--- src/rtl/load_store_unit_if.sv ---
`default_nettype none
// ============================================================================
// Module      : load_store_unit_if
// Description : Request/response and data-memory port bundle for the
//               load/store unit. The slave modport is the unit itself. The
//               master modport is its environment: the execute stage, the
//               response consumer and the memory.
// Revision    : 1.0 - initial release
// ============================================================================
interface load_store_unit_if;
  // execute-stage request
  logic        req_valid;
  logic        req_ready;
  logic        req_write;
  logic [2:0]  req_funct3;
  logic [31:0] req_addr;
  logic [31:0] req_wdata;
  // response to consumer
  logic        resp_valid;
  logic        resp_ready;
  logic [31:0] resp_rdata;
  logic [1:0]  resp_error;
  // data memory port
  logic [31:0] mem_address;
  logic [31:0] mem_write_data;
  logic [3:0]  mem_byte_enable;
  logic        mem_write_enable;
  logic [31:0] mem_read_data;

  modport master (
    output req_valid, req_write, req_funct3, req_addr, req_wdata,
    output resp_ready, mem_read_data,
    input  req_ready, resp_valid, resp_rdata, resp_error,
    input  mem_address, mem_write_data, mem_byte_enable, mem_write_enable
  );

  modport slave (
    input  req_valid, req_write, req_funct3, req_addr, req_wdata,
    input  resp_ready, mem_read_data,
    output req_ready, resp_valid, resp_rdata, resp_error,
    output mem_address, mem_write_data, mem_byte_enable, mem_write_enable
  );
endinterface
`default_nettype wire

--- src/rtl/load_store_unit.sv ---
`default_nettype none
// ============================================================================
// Module      : load_store_unit
// Description : Single-outstanding load/store controller for a word-addressed,
//               byte-enabled data memory. It checks the width code, the
//               alignment and the address range. It lane-shifts store data,
//               extracts and extends load data, and returns a registered
//               response that carries an error code.
// Revision    : 1.0 - initial release
// ============================================================================
module load_store_unit #(
  parameter int WORDS = 128
) (
  input  wire logic       clk,
  input  wire logic       nrst,
  load_store_unit_if.slave bus
);

  localparam logic [32:0] ADDR_LIMIT = 33'(WORDS) * 33'd4;

  localparam logic [1:0] ERR_OK    = 2'b00;
  localparam logic [1:0] ERR_ALIGN = 2'b01;
  localparam logic [1:0] ERR_RANGE = 2'b10;
  localparam logic [1:0] ERR_FUNCT = 2'b11;

  typedef enum logic [1:0] {
    IDLE   = 2'd0,
    ACCESS = 2'd1,
    RESP   = 2'd2
  } state_t;

  state_t      state, state_next;

  // captured request fields
  logic        write_q;
  logic [2:0]  funct3_q;
  logic [31:0] addr_q;
  logic [31:0] wdata_q;
  // registered response
  logic [31:0] rdata_q;
  logic [1:0]  error_q;

  logic [1:0]  req_error;
  logic        illegal;
  logic        misaligned;
  logic        out_of_range;
  logic [3:0]  lane_be;
  logic [31:0] lane_wdata;
  logic [31:0] shifted;
  logic [31:0] load_data;

  // Classify the incoming request: an illegal width code wins over
  // misalignment, and misalignment wins over the range check.
  always_comb begin
    illegal      = (bus.req_funct3 == 3'b011) || (bus.req_funct3 == 3'b110) ||
                   (bus.req_funct3 == 3'b111) || (bus.req_funct3[2] && bus.req_write);
    misaligned   = ((bus.req_funct3[1:0] == 2'b01) && bus.req_addr[0]) ||
                   ((bus.req_funct3[1:0] == 2'b10) && (bus.req_addr[1:0] != 2'b00));
    out_of_range = ({1'b0, bus.req_addr} >= ADDR_LIMIT);
    req_error    = ERR_OK;
    if (illegal) begin
      req_error = ERR_FUNCT;
    end else if (misaligned) begin
      req_error = ERR_ALIGN;
    end else if (out_of_range) begin
      req_error = ERR_RANGE;
    end
  end

  // Compute the byte enables and the replicated store data. Both come only
  // from the captured fields, so no req_* path reaches the memory port.
  always_comb begin
    lane_be    = 4'b1111;
    lane_wdata = wdata_q;
    case (funct3_q[1:0])
      2'b00: begin
        lane_be    = 4'b0001 << addr_q[1:0];
        lane_wdata = {4{wdata_q[7:0]}};
      end
      2'b01: begin
        lane_be    = 4'b0011 << addr_q[1:0];
        lane_wdata = {2{wdata_q[15:0]}};
      end
      default: begin
        lane_be    = 4'b1111;
        lane_wdata = wdata_q;
      end
    endcase
  end

  // Bring the addressed lane down to bit 0, then sign- or zero-extend it.
  always_comb begin
    shifted   = bus.mem_read_data >> {addr_q[1:0], 3'b000};
    load_data = shifted;
    case (funct3_q)
      3'b000:  load_data = {{24{shifted[7]}}, shifted[7:0]};
      3'b001:  load_data = {{16{shifted[15]}}, shifted[15:0]};
      3'b100:  load_data = {24'd0, shifted[7:0]};
      3'b101:  load_data = {16'd0, shifted[15:0]};
      default: load_data = shifted;
    endcase
  end

  // State register. Because reset is asynchronous, mem_write_enable drops
  // as soon as reset asserts during an access.
  always_ff @(posedge clk or negedge nrst) begin
    if (!nrst) begin
      state <= IDLE;
    end else begin
      state <= state_next;
    end
  end

  // Next-state logic, plus the handshake and memory-port outputs decoded
  // from the state.
  always_comb begin
    state_next           = state;
    bus.req_ready        = 1'b0;
    bus.resp_valid       = 1'b0;
    bus.mem_address      = 32'd0;
    bus.mem_write_data   = 32'd0;
    bus.mem_byte_enable  = 4'd0;
    bus.mem_write_enable = 1'b0;
    case (state)
      IDLE: begin
        bus.req_ready = 1'b1;
        if (bus.req_valid) begin
          state_next = (req_error == ERR_OK) ? ACCESS : RESP;
        end
      end
      ACCESS: begin
        bus.mem_address      = {addr_q[31:2], 2'b00};
        bus.mem_write_data   = lane_wdata;
        bus.mem_byte_enable  = lane_be;
        bus.mem_write_enable = write_q;
        state_next           = RESP;
      end
      RESP: begin
        bus.resp_valid = 1'b1;
        if (bus.resp_ready) begin
          state_next = IDLE;
        end
      end
      default: state_next = IDLE;
    endcase
  end

  // Capture the request on acceptance and latch load data at the end of
  // the access. The response fields stay frozen while waiting in RESP.
  always_ff @(posedge clk or negedge nrst) begin
    if (!nrst) begin
      write_q  <= 1'b0;
      funct3_q <= 3'd0;
      addr_q   <= 32'd0;
      wdata_q  <= 32'd0;
      rdata_q  <= 32'd0;
      error_q  <= ERR_OK;
    end else begin
      case (state)
        IDLE: begin
          if (bus.req_valid) begin
            write_q  <= bus.req_write;
            funct3_q <= bus.req_funct3;
            addr_q   <= bus.req_addr;
            wdata_q  <= bus.req_wdata;
            rdata_q  <= 32'd0;
            error_q  <= req_error;
          end
        end
        ACCESS: begin
          if (!write_q) begin
            rdata_q <= load_data;
          end
        end
        default: ;
      endcase
    end
  end

  assign bus.resp_rdata = rdata_q;
  assign bus.resp_error = error_q;

endmodule
`default_nettype wire

--- src/flat_wrapper.sv ---
// flat-port wrapper written by rule: the top's interface ports become plain ports
module load_store_unit_flat 
#(
  parameter int WORDS = 128
)
  (clk, nrst, bus_req_valid, bus_req_write, bus_req_funct3, bus_req_addr, bus_req_wdata, bus_resp_ready, bus_mem_read_data, bus_req_ready, bus_resp_valid, bus_resp_rdata, bus_resp_error, bus_mem_address, bus_mem_write_data, bus_mem_byte_enable, bus_mem_write_enable);
  load_store_unit_if bus_i ();
  input  wire logic clk;
  input  wire logic nrst;
  input wire logic [$bits(bus_i.req_valid)-1:0] bus_req_valid;
  input wire logic [$bits(bus_i.req_write)-1:0] bus_req_write;
  input wire logic [$bits(bus_i.req_funct3)-1:0] bus_req_funct3;
  input wire logic [$bits(bus_i.req_addr)-1:0] bus_req_addr;
  input wire logic [$bits(bus_i.req_wdata)-1:0] bus_req_wdata;
  input wire logic [$bits(bus_i.resp_ready)-1:0] bus_resp_ready;
  input wire logic [$bits(bus_i.mem_read_data)-1:0] bus_mem_read_data;
  output wire logic [$bits(bus_i.req_ready)-1:0] bus_req_ready;
  output wire logic [$bits(bus_i.resp_valid)-1:0] bus_resp_valid;
  output wire logic [$bits(bus_i.resp_rdata)-1:0] bus_resp_rdata;
  output wire logic [$bits(bus_i.resp_error)-1:0] bus_resp_error;
  output wire logic [$bits(bus_i.mem_address)-1:0] bus_mem_address;
  output wire logic [$bits(bus_i.mem_write_data)-1:0] bus_mem_write_data;
  output wire logic [$bits(bus_i.mem_byte_enable)-1:0] bus_mem_byte_enable;
  output wire logic [$bits(bus_i.mem_write_enable)-1:0] bus_mem_write_enable;
  assign bus_i.req_valid = bus_req_valid;
  assign bus_i.req_write = bus_req_write;
  assign bus_i.req_funct3 = bus_req_funct3;
  assign bus_i.req_addr = bus_req_addr;
  assign bus_i.req_wdata = bus_req_wdata;
  assign bus_i.resp_ready = bus_resp_ready;
  assign bus_i.mem_read_data = bus_mem_read_data;
  assign bus_req_ready = bus_i.req_ready;
  assign bus_resp_valid = bus_i.resp_valid;
  assign bus_resp_rdata = bus_i.resp_rdata;
  assign bus_resp_error = bus_i.resp_error;
  assign bus_mem_address = bus_i.mem_address;
  assign bus_mem_write_data = bus_i.mem_write_data;
  assign bus_mem_byte_enable = bus_i.mem_byte_enable;
  assign bus_mem_write_enable = bus_i.mem_write_enable;
  load_store_unit #(.WORDS(WORDS)) u_core (.clk(clk), .nrst(nrst), .bus(bus_i));
endmodule
--- config.mk ---
export PLATFORM = asap7
export DESIGN_NAME = load_store_unit_flat
export DESIGN_NICKNAME = d
export VERILOG_FILES = /design/src/rtl/load_store_unit_if.sv /design/src/rtl/load_store_unit.sv /design/src/flat_wrapper.sv
export SDC_FILE = /design/constraint.sdc
export NUM_CORES = 1
export LEC_CHECK = 0
export ABC_AREA = 1
export BUFFER_PORTS_ARGS = -buffer_cell BUFx4_ASAP7_75t_R
export CAP_MARGIN = 20
export CORE_ASPECT_RATIO = 0.8
export CORE_MARGIN = 0.75
export CORE_UTILIZATION = 55
export CORNER = TC
export CTS_CLUSTER_DIAMETER = 40
export DETAILED_ROUTE_END_ITERATION = 7
export GPL_TIMING_DRIVEN = 1
export PLACE_DENSITY = 0.8
export SYNTH_ARGS = -nofsm -noshare
export SYNTH_HDL_FRONTEND = slang
export SYNTH_SLANG_ARGS = --single-unit
--- constraint.sdc ---
# times in ps, capacitances in fF
create_clock -name clk -period 635 [get_ports clk]
set_input_delay 63.5 -clock clk [delete_from_list [all_inputs] [get_ports clk]]
set_output_delay 63.5 -clock clk [all_outputs]
set_load 2 [all_outputs]
--- asap7_excerpts/config.mk ---
# Some lines of asap7/config.mk
# The design's config.mk overrides what is set with ?=.
export DONT_USE_CELLS          = *x1p*_ASAP7* *xp*_ASAP7*
export DONT_USE_CELLS          += SDF* ICG*
export PLACE_DENSITY ?= 0.60
export MIN_ROUTING_LAYER       ?= M2
export MIN_CLK_ROUTING_LAYER   ?= M4
export MAX_ROUTING_LAYER       ?= M7
--- asap7_excerpts/tech.lef ---
# Some lines of asap7/lef/asap7_tech_1x_201209.lef
LAYER M2
  TYPE ROUTING ;
  DIRECTION HORIZONTAL ;
  WIDTH 0.018 ;
  PITCH 0.045 0.036 ;
END M2
LAYER M3
  TYPE ROUTING ;
  DIRECTION VERTICAL ;
  PITCH 0.036 ;
  WIDTH 0.018 ;
END M3
LAYER M4
  TYPE ROUTING ;
  DIRECTION HORIZONTAL ;
  PITCH 0.048 ;
  WIDTH 0.024 ;
END M4
LAYER M5
  TYPE ROUTING ;
  DIRECTION VERTICAL ;
  PITCH 0.048 ;
  WIDTH 0.024 ;
END M5
LAYER M6
  TYPE ROUTING ;
  DIRECTION HORIZONTAL ;
  PITCH 0.064 ;
  WIDTH 0.032 ;
END M6
LAYER M7
  TYPE ROUTING ;
  DIRECTION VERTICAL ;
  PITCH 0.064 ;
  WIDTH 0.032 ;
  TYPE ROUTING ;
  DIRECTION VERTICAL ;
END M7
# Some lines of asap7/lef/asap7sc7p5t_28_R_1x_220121a.lef
SITE asap7sc7p5t
  CLASS CORE ;
  SIZE 0.054 BY 0.270 ;
END asap7sc7p5t
--- asap7_excerpts/setRC.tcl ---
# Some lines of asap7/setRC.tcl
# kohm/um and fF/um, for estimates until the routed wires are extracted.
set_layer_rc -layer M2 -resistance 4.62311E-02 -capacitance 1.84542E-01
set_layer_rc -layer M3 -resistance 3.63251E-02 -capacitance 1.53955E-01
set_layer_rc -layer M4 -resistance 2.03083E-02 -capacitance 1.89434E-01
set_layer_rc -layer M5 -resistance 1.93005E-02 -capacitance 1.71593E-01
set_layer_rc -layer M6 -resistance 1.18619E-02 -capacitance 1.76146E-01
set_layer_rc -layer M7 -resistance 1.25311E-02 -capacitance 1.47030E-01
set_wire_rc -signal -resistance 3.23151E-02 -capacitance 1.73323E-01
set_wire_rc -clock -resistance 5.13971E-02 -capacitance 1.44549E-01
--- asap7_excerpts/cells.lib ---
/* Excerpt of the cell library that the flow read, with its values unchanged. Cells: for some kinds
   of gate, the type with the most total area after synthesis. Some cells of the worst setup path
   after synthesis are included. Delay tables are given for some arcs of that path, cut to the rows
   and columns near its slews and loads. All files have the units and conditions of the first.
   Everything else is left out. */
/* asap7/lib/NLDM/asap7sc7p5t_AO_RVT_TT_nldm_211120.lib.gz */
library (asap7sc7p5t_AO_RVT_TT_nldm_211120) {
  delay_model : table_lookup;
  capacitive_load_unit (1,ff);
  leakage_power_unit : "1pW";
  time_unit : "1ps";
  voltage_unit : "1V";
  input_threshold_pct_fall : 50;
  input_threshold_pct_rise : 50;
  nom_temperature : 25;
  nom_voltage : 0.7;
  output_threshold_pct_fall : 50;
  output_threshold_pct_rise : 50;
  slew_lower_threshold_pct_fall : 10;
  slew_lower_threshold_pct_rise : 10;
  slew_upper_threshold_pct_fall : 90;
  slew_upper_threshold_pct_rise : 90;
  operating_conditions (PVT_0P7V_25C) {
    process : 1;
    temperature : 25;
    voltage : 0.7;
  }
  cell (AO21x1_ASAP7_75t_R) {
    area : 0.08748;
    leakage_power () {
      value : 121.333;
    }
    pin (Y) {
      direction : output;
      function : "(A1 * A2) + (B)";
    }
    pin (A1) {
      direction : input;
      capacitance : 0.556025;
    }
    pin (A2) {
      direction : input;
      capacitance : 0.57002;
    }
    pin (B) {
      direction : input;
      capacitance : 0.570737;
    }
  }
}
/* asap7/lib/NLDM/asap7sc7p5t_INVBUF_RVT_TT_nldm_220122.lib.gz */
library (asap7sc7p5t_INVBUF_RVT_TT_nldm_211120) {
  lu_table_template (delay_template_7x7_x1) {
    variable_1 : input_net_transition;
    variable_2 : total_output_net_capacitance;
  }
  cell (BUFx6f_ASAP7_75t_R) {
    area : 0.1458;
    pin (Y) {
      direction : output;
      function : "A";
      timing () {
        related_pin : "A";
        timing_sense : positive_unate;
        timing_type : combinational;
        cell_fall (delay_template_7x7_x1) {
          index_1 ("40, 80");
          index_2 ("2.88, 5.76, 11.52, 23.04");
          values ( \
            "27.2737, 29.6023, 33.501, 40.2615", \
            "35.5785, 38.1133, 42.1747, 49.1103" \
          );
        }
      }
    }
    pin (A) {
      direction : input;
      capacitance : 1.20287;
    }
  }
}
/* asap7/lib/NLDM/asap7sc7p5t_OA_RVT_TT_nldm_211120.lib.gz */
library (asap7sc7p5t_OA_RVT_TT_nldm_211120) {
  cell (OAI21x1_ASAP7_75t_R) {
    area : 0.11664;
    leakage_power () {
      value : 140.085;
    }
    pin (Y) {
      direction : output;
      function : "(!A1 * !A2) + (!B)";
    }
    pin (A1) {
      direction : input;
      capacitance : 1.1124;
    }
    pin (A2) {
      direction : input;
      capacitance : 0.952497;
    }
    pin (B) {
      direction : input;
      capacitance : 1.25069;
    }
  }
}
/* asap7/lib/NLDM/asap7sc7p5t_SEQ_RVT_TT_nldm_220123.lib */
library (asap7sc7p5t_SEQ_RVT_TT_nldm_220123) {
  lu_table_template (delay_template_7x7) {
    variable_1 : input_net_transition;
    variable_2 : total_output_net_capacitance;
  }
  cell (DFFASRHQNx1_ASAP7_75t_R) {
    area : 0.37908;
    leakage_power () {
      value : 288.555;
    }
    pin (QN) {
      direction : output;
      function : "IQN";
      timing () {
        related_pin : "CLK";
        timing_sense : non_unate;
        timing_type : rising_edge;
        cell_fall (delay_template_7x7) {
          index_1 ("5, 10, 20");
          index_2 ("2.88, 5.76");
          values ( \
            "67.2161, 80.6453", \
            "68.9454, 82.3745", \
            "72.3062, 85.7377" \
          );
        }
      }
    }
    pin (CLK) {
      direction : input;
      capacitance : 0.462899;
    }
    pin (D) {
      direction : input;
      capacitance : 0.561679;
    }
    pin (RESETN) {
      direction : input;
      capacitance : 0.73979;
    }
    pin (SETN) {
      direction : input;
      capacitance : 1.07945;
    }
    ff (IQN,IQNN) {
      clear : "!SETN";
      clocked_on : "CLK";
      next_state : "!D";
      preset : "!RESETN";
    }
  }
}
/* asap7/lib/NLDM/asap7sc7p5t_SIMPLE_RVT_TT_nldm_211120.lib.gz */
library (asap7sc7p5t_SIMPLE_RVT_TT_nldm_211120) {
  lu_table_template (delay_template_7x7_x1) {
    variable_1 : input_net_transition;
    variable_2 : total_output_net_capacitance;
  }
  cell (AND3x1_ASAP7_75t_R) {
    area : 0.08748;
    pin (Y) {
      direction : output;
      function : "(A * B * C)";
      timing () {
        related_pin : "C";
        timing_sense : positive_unate;
        timing_type : combinational;
        cell_fall (delay_template_7x7_x1) {
          index_1 ("10, 20");
          index_2 ("1.44, 2.88");
          values ( \
            "19.7513, 24.6789", \
            "23.1757, 28.1149" \
          );
        }
      }
    }
    pin (A) {
      direction : input;
      capacitance : 0.589755;
    }
    pin (B) {
      direction : input;
      capacitance : 0.553015;
    }
    pin (C) {
      direction : input;
      capacitance : 0.55229;
    }
  }
  cell (NOR2x1_ASAP7_75t_R) {
    area : 0.08748;
    leakage_power () {
      value : 82.0628;
    }
    pin (Y) {
      direction : output;
      function : "(!A * !B)";
    }
    pin (A) {
      direction : input;
      capacitance : 1.00136;
    }
    pin (B) {
      direction : input;
      capacitance : 1.01718;
    }
  }
  cell (OR3x1_ASAP7_75t_R) {
    area : 0.08748;
    pin (Y) {
      direction : output;
      function : "(A) + (B) + (C)";
      timing () {
        related_pin : "B";
        timing_sense : positive_unate;
        timing_type : combinational;
        cell_fall (delay_template_7x7_x1) {
          index_1 ("20, 40");
          index_2 ("0.72, 1.44");
          values ( \
            "30.9661, 34.5532", \
            "35.4464, 39.0772" \
          );
        }
      }
    }
    pin (A) {
      direction : input;
      capacitance : 0.591509;
    }
    pin (B) {
      direction : input;
      capacitance : 0.553062;
    }
    pin (C) {
      direction : input;
      capacitance : 0.553348;
    }
  }
}
* After elaboration in Yosys (flattened, before gate mapping)
Cells that the tools add are included.
** Word-level totals
- Word-level logic and storage cells :: 60
- Output and inout bits :: 105
- Input port bits :: 104
- Flip-flop bits (word level) :: 104
** Operators by class
- Muxes and demuxes :: 19
- Order comparisons :: 1
- Shift-type cells :: 3
- Equal/unequal tests :: 14
- Reductions and logical operators :: 16
** Operator list (number)
- 32-bit two-way mux :: 4
- 32-bit case mux with 2 select lines :: 2
- 32-bit case mux with 4 select lines :: 1
- 32-bit by 10-bit >= comparator with 1-bit output (second input constant) :: 1
- 32-bit by 5-bit right shift with 32-bit output :: 1
- 3-bit equality test (second input constant) :: 4
- 2-bit two-way mux :: 6
- 4-bit case mux with 2 select lines :: 1
- 2-bit by 1-bit equality test with 1-bit output (second input constant) :: 3
- 2-bit logical NOT :: 3
- 2-bit != test (second input constant) :: 3
- 2-bit case mux with 3 select lines :: 1
- 2-bit equality test (second input constant) :: 2
- 1-bit logical OR :: 4
- 4-bit two-way mux :: 1
- 2-bit AND reduction :: 2
- 2-bit nonzero test :: 2
- 1-bit by 2-bit left shift with 4-bit output (first input constant) :: 1
- 2-bit by 2-bit left shift with 4-bit output (first input constant) :: 1
- 3-bit by 1-bit equality test with 1-bit output (second input constant) :: 1
- 3-bit by 2-bit equality test with 1-bit output (second input constant) :: 1
- 1-bit logical AND :: 3
- 3-bit logical NOT :: 1
- 1-bit two-way mux :: 3
- 3-bit AND reduction :: 1

* Depth between registers and ports, before layout
- Word-level depth :: 9
- Depth in mapped cells :: 9
- Mapped depth without buffers :: 7

* Worst setup path after synthesis
No wires, ideal clock.
- Kind :: register -> output
- From :: register u_core.addr_q[0]
- To :: output bus_mem_byte_enable[2]
- Cell stages (with the launch flop) :: 6
- Slack :: 343.2 ps
- Data arrival time :: 228.3 ps
- Required time :: 571.5 ps
- Cells stage by stage :: DFFASRHQNx1 > BUFx6f > BUFx3 > BUFx3 > OR3x1 > AND3x1
** Between the ends
- Longest elaborated chain between the ends :: 3
** RTL lines
- from (decl) :: line load_store_unit.sv:37 : logic [31:0] addr_q;
- from (signal assigned) :: line load_store_unit.sv:164 : addr_q <= bus.req_addr;
- 2-bit by 2-bit left shift with 4-bit output or 1-bit by 2-bit left shift with 4-bit output (tied branches) :: line load_store_unit.sv:81, load_store_unit.sv:77
- 4-bit case mux with 2 select lines * :: line load_store_unit.sv:75 : case (funct3_q[1:0])
- 4-bit two-way mux * :: line load_store_unit.sv:124 : case (state)
- to (decl) :: line flat_wrapper.sv:23 : output wire logic [$bits(bus_i.mem_byte_enable)-1:0] bus_mem_byte_enable;
Mark *: on every way between the ends. The rest lies on a longest branch, timed or not.

* Worst setup path after layout
- From :: register u_core.state[1]
- To :: output bus_mem_address[3]
** Between the ends
- Longest elaborated chain between the ends :: 2
** RTL lines
- from (decl) :: line load_store_unit.sv:32 : state_t state, state_next;
- from (signal assigned) :: line load_store_unit.sv:110 : state <= state_next;
- 2-bit by 1-bit equality test with 1-bit output :: line load_store_unit.sv:124
- 32-bit two-way mux :: line load_store_unit.sv:124
- to (decl) :: line flat_wrapper.sv:21 : output wire logic [$bits(bus_i.mem_address)-1:0] bus_mem_address;
Every way passes these cells.

* Cells and area after synthesis, for the excerpt's cell types
** Instances and area
- DFFASRHQNx1 :: number 104, area 39.424 um^2
- NOR2x1 :: number 149, area 13.035 um^2
- AO21x1 :: number 104, area 9.098 um^2
- OAI21x1 :: number 38, area 4.432 um^2
- AND3x1 :: number 15, area 1.312 um^2
- OR3x1 :: number 11, area 0.962 um^2
- BUFx6f :: number 4, area 0.583 um^2
- other types (23) :: number 283, area 25.325 um^2
- all cells :: number 708, area 94.172 um^2

* Slew, load and delay along the worst setup path after synthesis
No wires, ideal clock.
** Launch
- Kind :: register -> output
- Launch clock arrival :: 0.0 ps
** Arcs
- DFFASRHQNx1 :: timing arc CLK to QN, transitions rise to fall, input slew 0.0 ps, fanout 5, load 5.61 fF, arc delay 78.2 ps, output arrival 78.2 ps
- BUFx6f :: timing arc A to Y, transitions fall to fall, input slew 55.5 ps, fanout 10, load 8.21 fF, arc delay 34.6 ps, output arrival 112.8 ps
- BUFx3 :: timing arc A to Y, transitions fall to fall, input slew 15.6 ps, fanout 10, load 7.76 fF, arc delay 28.7 ps, output arrival 141.5 ps
- BUFx3 :: timing arc A to Y, transitions fall to fall, input slew 21.9 ps, fanout 10, load 9.93 fF, arc delay 33.3 ps, output arrival 174.8 ps
- OR3x1 :: timing arc B to Y, transitions fall to fall, input slew 26.7 ps, fanout 1, load 0.54 fF, arc delay 31.6 ps, output arrival 206.3 ps
- AND3x1 :: timing arc C to Y, transitions fall to fall, input slew 11.0 ps, fanout 1, load 2.00 fF, arc delay 22.0 ps, output arrival 228.3 ps
** At the end point
- Data arrival time :: 228.3 ps
- Required time :: 571.5 ps
- Slack :: 343.2 ps

==> flow_metrics.env <==
export IMPL_dp_slack_ps=207
export IMPL_yosysMostFrequentCell="NOR2x1"
export IMPL_layout_nets=1090
export IMPL_critPathLaunchType="flip-flop"
export IMPL_rsz0062_at_grt="no"
export IMPL_synth_area_per_cell_sq_um=0.133
export IMPL_ctsHoldBuffers=0
export IMPL_hold_path_class="in -> async"
export IMPL_synth_area_top_cells="DFFASRHQNx1 42%, NOR2x1 14%, AO21x1 9.7%"
export IMPL_slew_headroom_pct=24.4
export IMPL_clkTransAtPathRegs_ps=34
export IMPL_core_area_sq_um=169
export IMPL_dieArea_sq_um=213
export IMPL_fin_ws_ps=112
export IMPL_ir_worst_vdd_mv=2.09
export IMPL_portBuffers=206
export IMPL_worstSetupPathType="reg -> out"
export IMPL_finalHoldViolations=0
export IMPL_start_util_pct=55.6
export IMPL_grt_pass1_vias=6718
export IMPL_io_pins=209
export IMPL_dp_hpwl_mm=1.57
export IMPL_ant_nets=0
export IMPL_synthFlopType="DFFASRHQNx1"
export IMPL_drc_errors=0
export IMPL_wirelength_mm=2.11
export IMPL_slowest_stage="DFFASRHQNx1"
export IMPL_first_iter_violations=201
export IMPL_setup_viol_count_final=0
export IMPL_drive_gt1_share_pct=29.7
export IMPL_fp_dieW_um=16.1
export IMPL_clk_path_buf_depth=2
export IMPL_crit_fanout=41
export IMPL_skew_ps=5.02
export IMPL_post_drt_wl_per_cell_um=1.96
export IMPL_yosysTopAreaCell="DFFASRHQNx1"
export IMPL_slew_viol_final=0
export IMPL_crit_top_cell="NOR2x1"
export IMPL_cts_tree="done"
export IMPL_vias=7160
export IMPL_crit_required_ps=572
export IMPL_grt_use_total_pct=12.2
export IMPL_fp_row_count=43
export IMPL_ys_types=30
export IMPL_place_area_sq_um=119
export IMPL_clk_latency_ps=69
export IMPL_root_buffer="BUFx4"
export IMPL_rrSetupSlack_ps=198
export IMPL_p_total_uw=529
export IMPL_max_clock_freq_mhz=1910
export IMPL_fin_setup_tns_ps=0
export IMPL_cts_setup_buffers=0
export IMPL_max_stage_delay_ps=109
export IMPL_seq_area_frac_synth_pct=41.9
export IMPL_synth_warnings=1
export IMPL_clock_sinks=104
export IMPL_async_reset_ff_share_pct=100
export IMPL_crit_chain="INVx1 -> NOR2x1 -> INVx2 -> BUFx3 -> NOR2x1 -> BUFx4"
export IMPL_ys_ff_latch=104
export IMPL_final_area_sq_um=121
export IMPL_powerDensity_nw_per_um2=4380
export IMPL_layout_cells_non_filler=1077
export IMPL_cp_arrival_ps=459
export IMPL_grt_max_degree=141
export IMPL_dr_pass1_iters=4
export IMPL_maxCapViolations=0
export IMPL_synth_cells=708
export IMPL_gp_congestion=0.553
export IMPL_grt_pass1_wl_mm=3.35
export IMPL_dp_cells=1061
export IMPL_numCtsBuffers=9
export IMPL_status="finished, final reports clean"
export IMPL_power_static_leakage_uw=0.0970
export IMPL_vias_per_cell=6.65
export IMPL_area_delta_synth_final_pct=28.5
export IMPL_overflow=0
export IMPL_synthTopCellsByCount="149 x NOR2x1, 104 x AO21x1, 104 x DFFASRHQNx1"
export IMPL_ctsResizeCount=0
export IMPL_synth_top_area_share_pct=41.9
export IMPL_finalCriticalPeriod_ps=523
export IMPL_cp_end_kind="output port"
export IMPL_die_h_um=13.2
export IMPL_worstMarginPinSlew_ps=242
export IMPL_netlist_area_sq_um=94.2
export IMPL_period_share_pct=82.4
export IMPL_antenna_cells=0
export IMPL_cts_max_level=3
cell type report:
| class | count | area (sq um) |
|---|---|---|
| Clock buffer | 9 | 0.919 |
| Clock inverter | 7 | 1.40 |
| Fill cell | 950 | 48.3 |
| Inverter | 66 | 3.03 |
| Multi-Input combinational cell | 485 | 47.1 |
| Sequential cell | 104 | 39.4 |
| Tap cell | 86 | 2.51 |
| Tie cell | 106 | 4.64 |
| Timing Repair Buffer | 214 | 22.0 |
cell families after synthesis:
family          synth area share [%]
xor+xnor                       0.170
simple gates                    26.8
compound gates                  23.1
flops                           41.9
other cells                   0.0929
buf+inv                         8.04
critical path: cells and delay by family (launching register included):
family | cells | cell delay (ps)
buffers and inverters | 4 | 151
DFF | 1 | 109
and+or+nand+nor | 2 | 90
layer usage:
metal	routed length [um]	global-route usage, %	vias to the layer above
M2	775	28.7	3775
M3	925	21.3	530
M5	98	4.09	0
M7	0	0	-
M6	0	0	0
M4	311	6.51	127
M1	-	-	2728
cells in the final DEF, fill, tap and decap left out, types with 15 or more instances in the layout:
cell type,count
TIEHIx1,104
DFFASRHQNx1,104
NAND2x1,48
AND2x2,17
NOR3x1,16
AO21x1,104
OAI21x1,38
INVx1,59
AOI21x1,35
BUFx4,215
OA21x2,27
AND3x1,15
NOR2x1,149
registers in the layout (all words and copies together) (netlist names):
register               flops
u_core.wdata_q            32
u_core.write_q             1
u_core.bus.resp_error      2
u_core.addr_q             32
u_core.bus.resp_rdata     32
u_core.funct3_q            3
u_core.state               2
worst paths after layout:
path	end	depth (start not counted)	startpoint
min	u_core.addr_q[7]	1	nrst
max in group asynchronous	u_core.wdata_q[22]	2	nrst
min in group clk	u_core.wdata_q[2]	2	bus_req_wdata[2]
max	bus_mem_address[3]	6	u_core.state[1]
min reg2reg	u_core.bus.resp_error[0]	1	u_core.bus.resp_error[0]
max reg2reg	u_core.bus.resp_rdata[29]	8	u_core.addr_q[0]
power by group:
part / total (uW) / internal, uW / switching, uW
combinational: 207 / 92.1 / 115
sequential: 213 / 179 / 33.8
clock: 109 / 33.6 / 75.0
stage by stage:
step | hold WS [ps] | util (%)
after CTS | 11.1 | 71.5
after global routing | 7.07 | 71.5
final | 9.25 | 71.5
after detailed placement | 57.1 | 70.1
after global placement | 57.5 | 69.9
after floorplan | 42.3 | -
(Power assumes the default switching activity.)
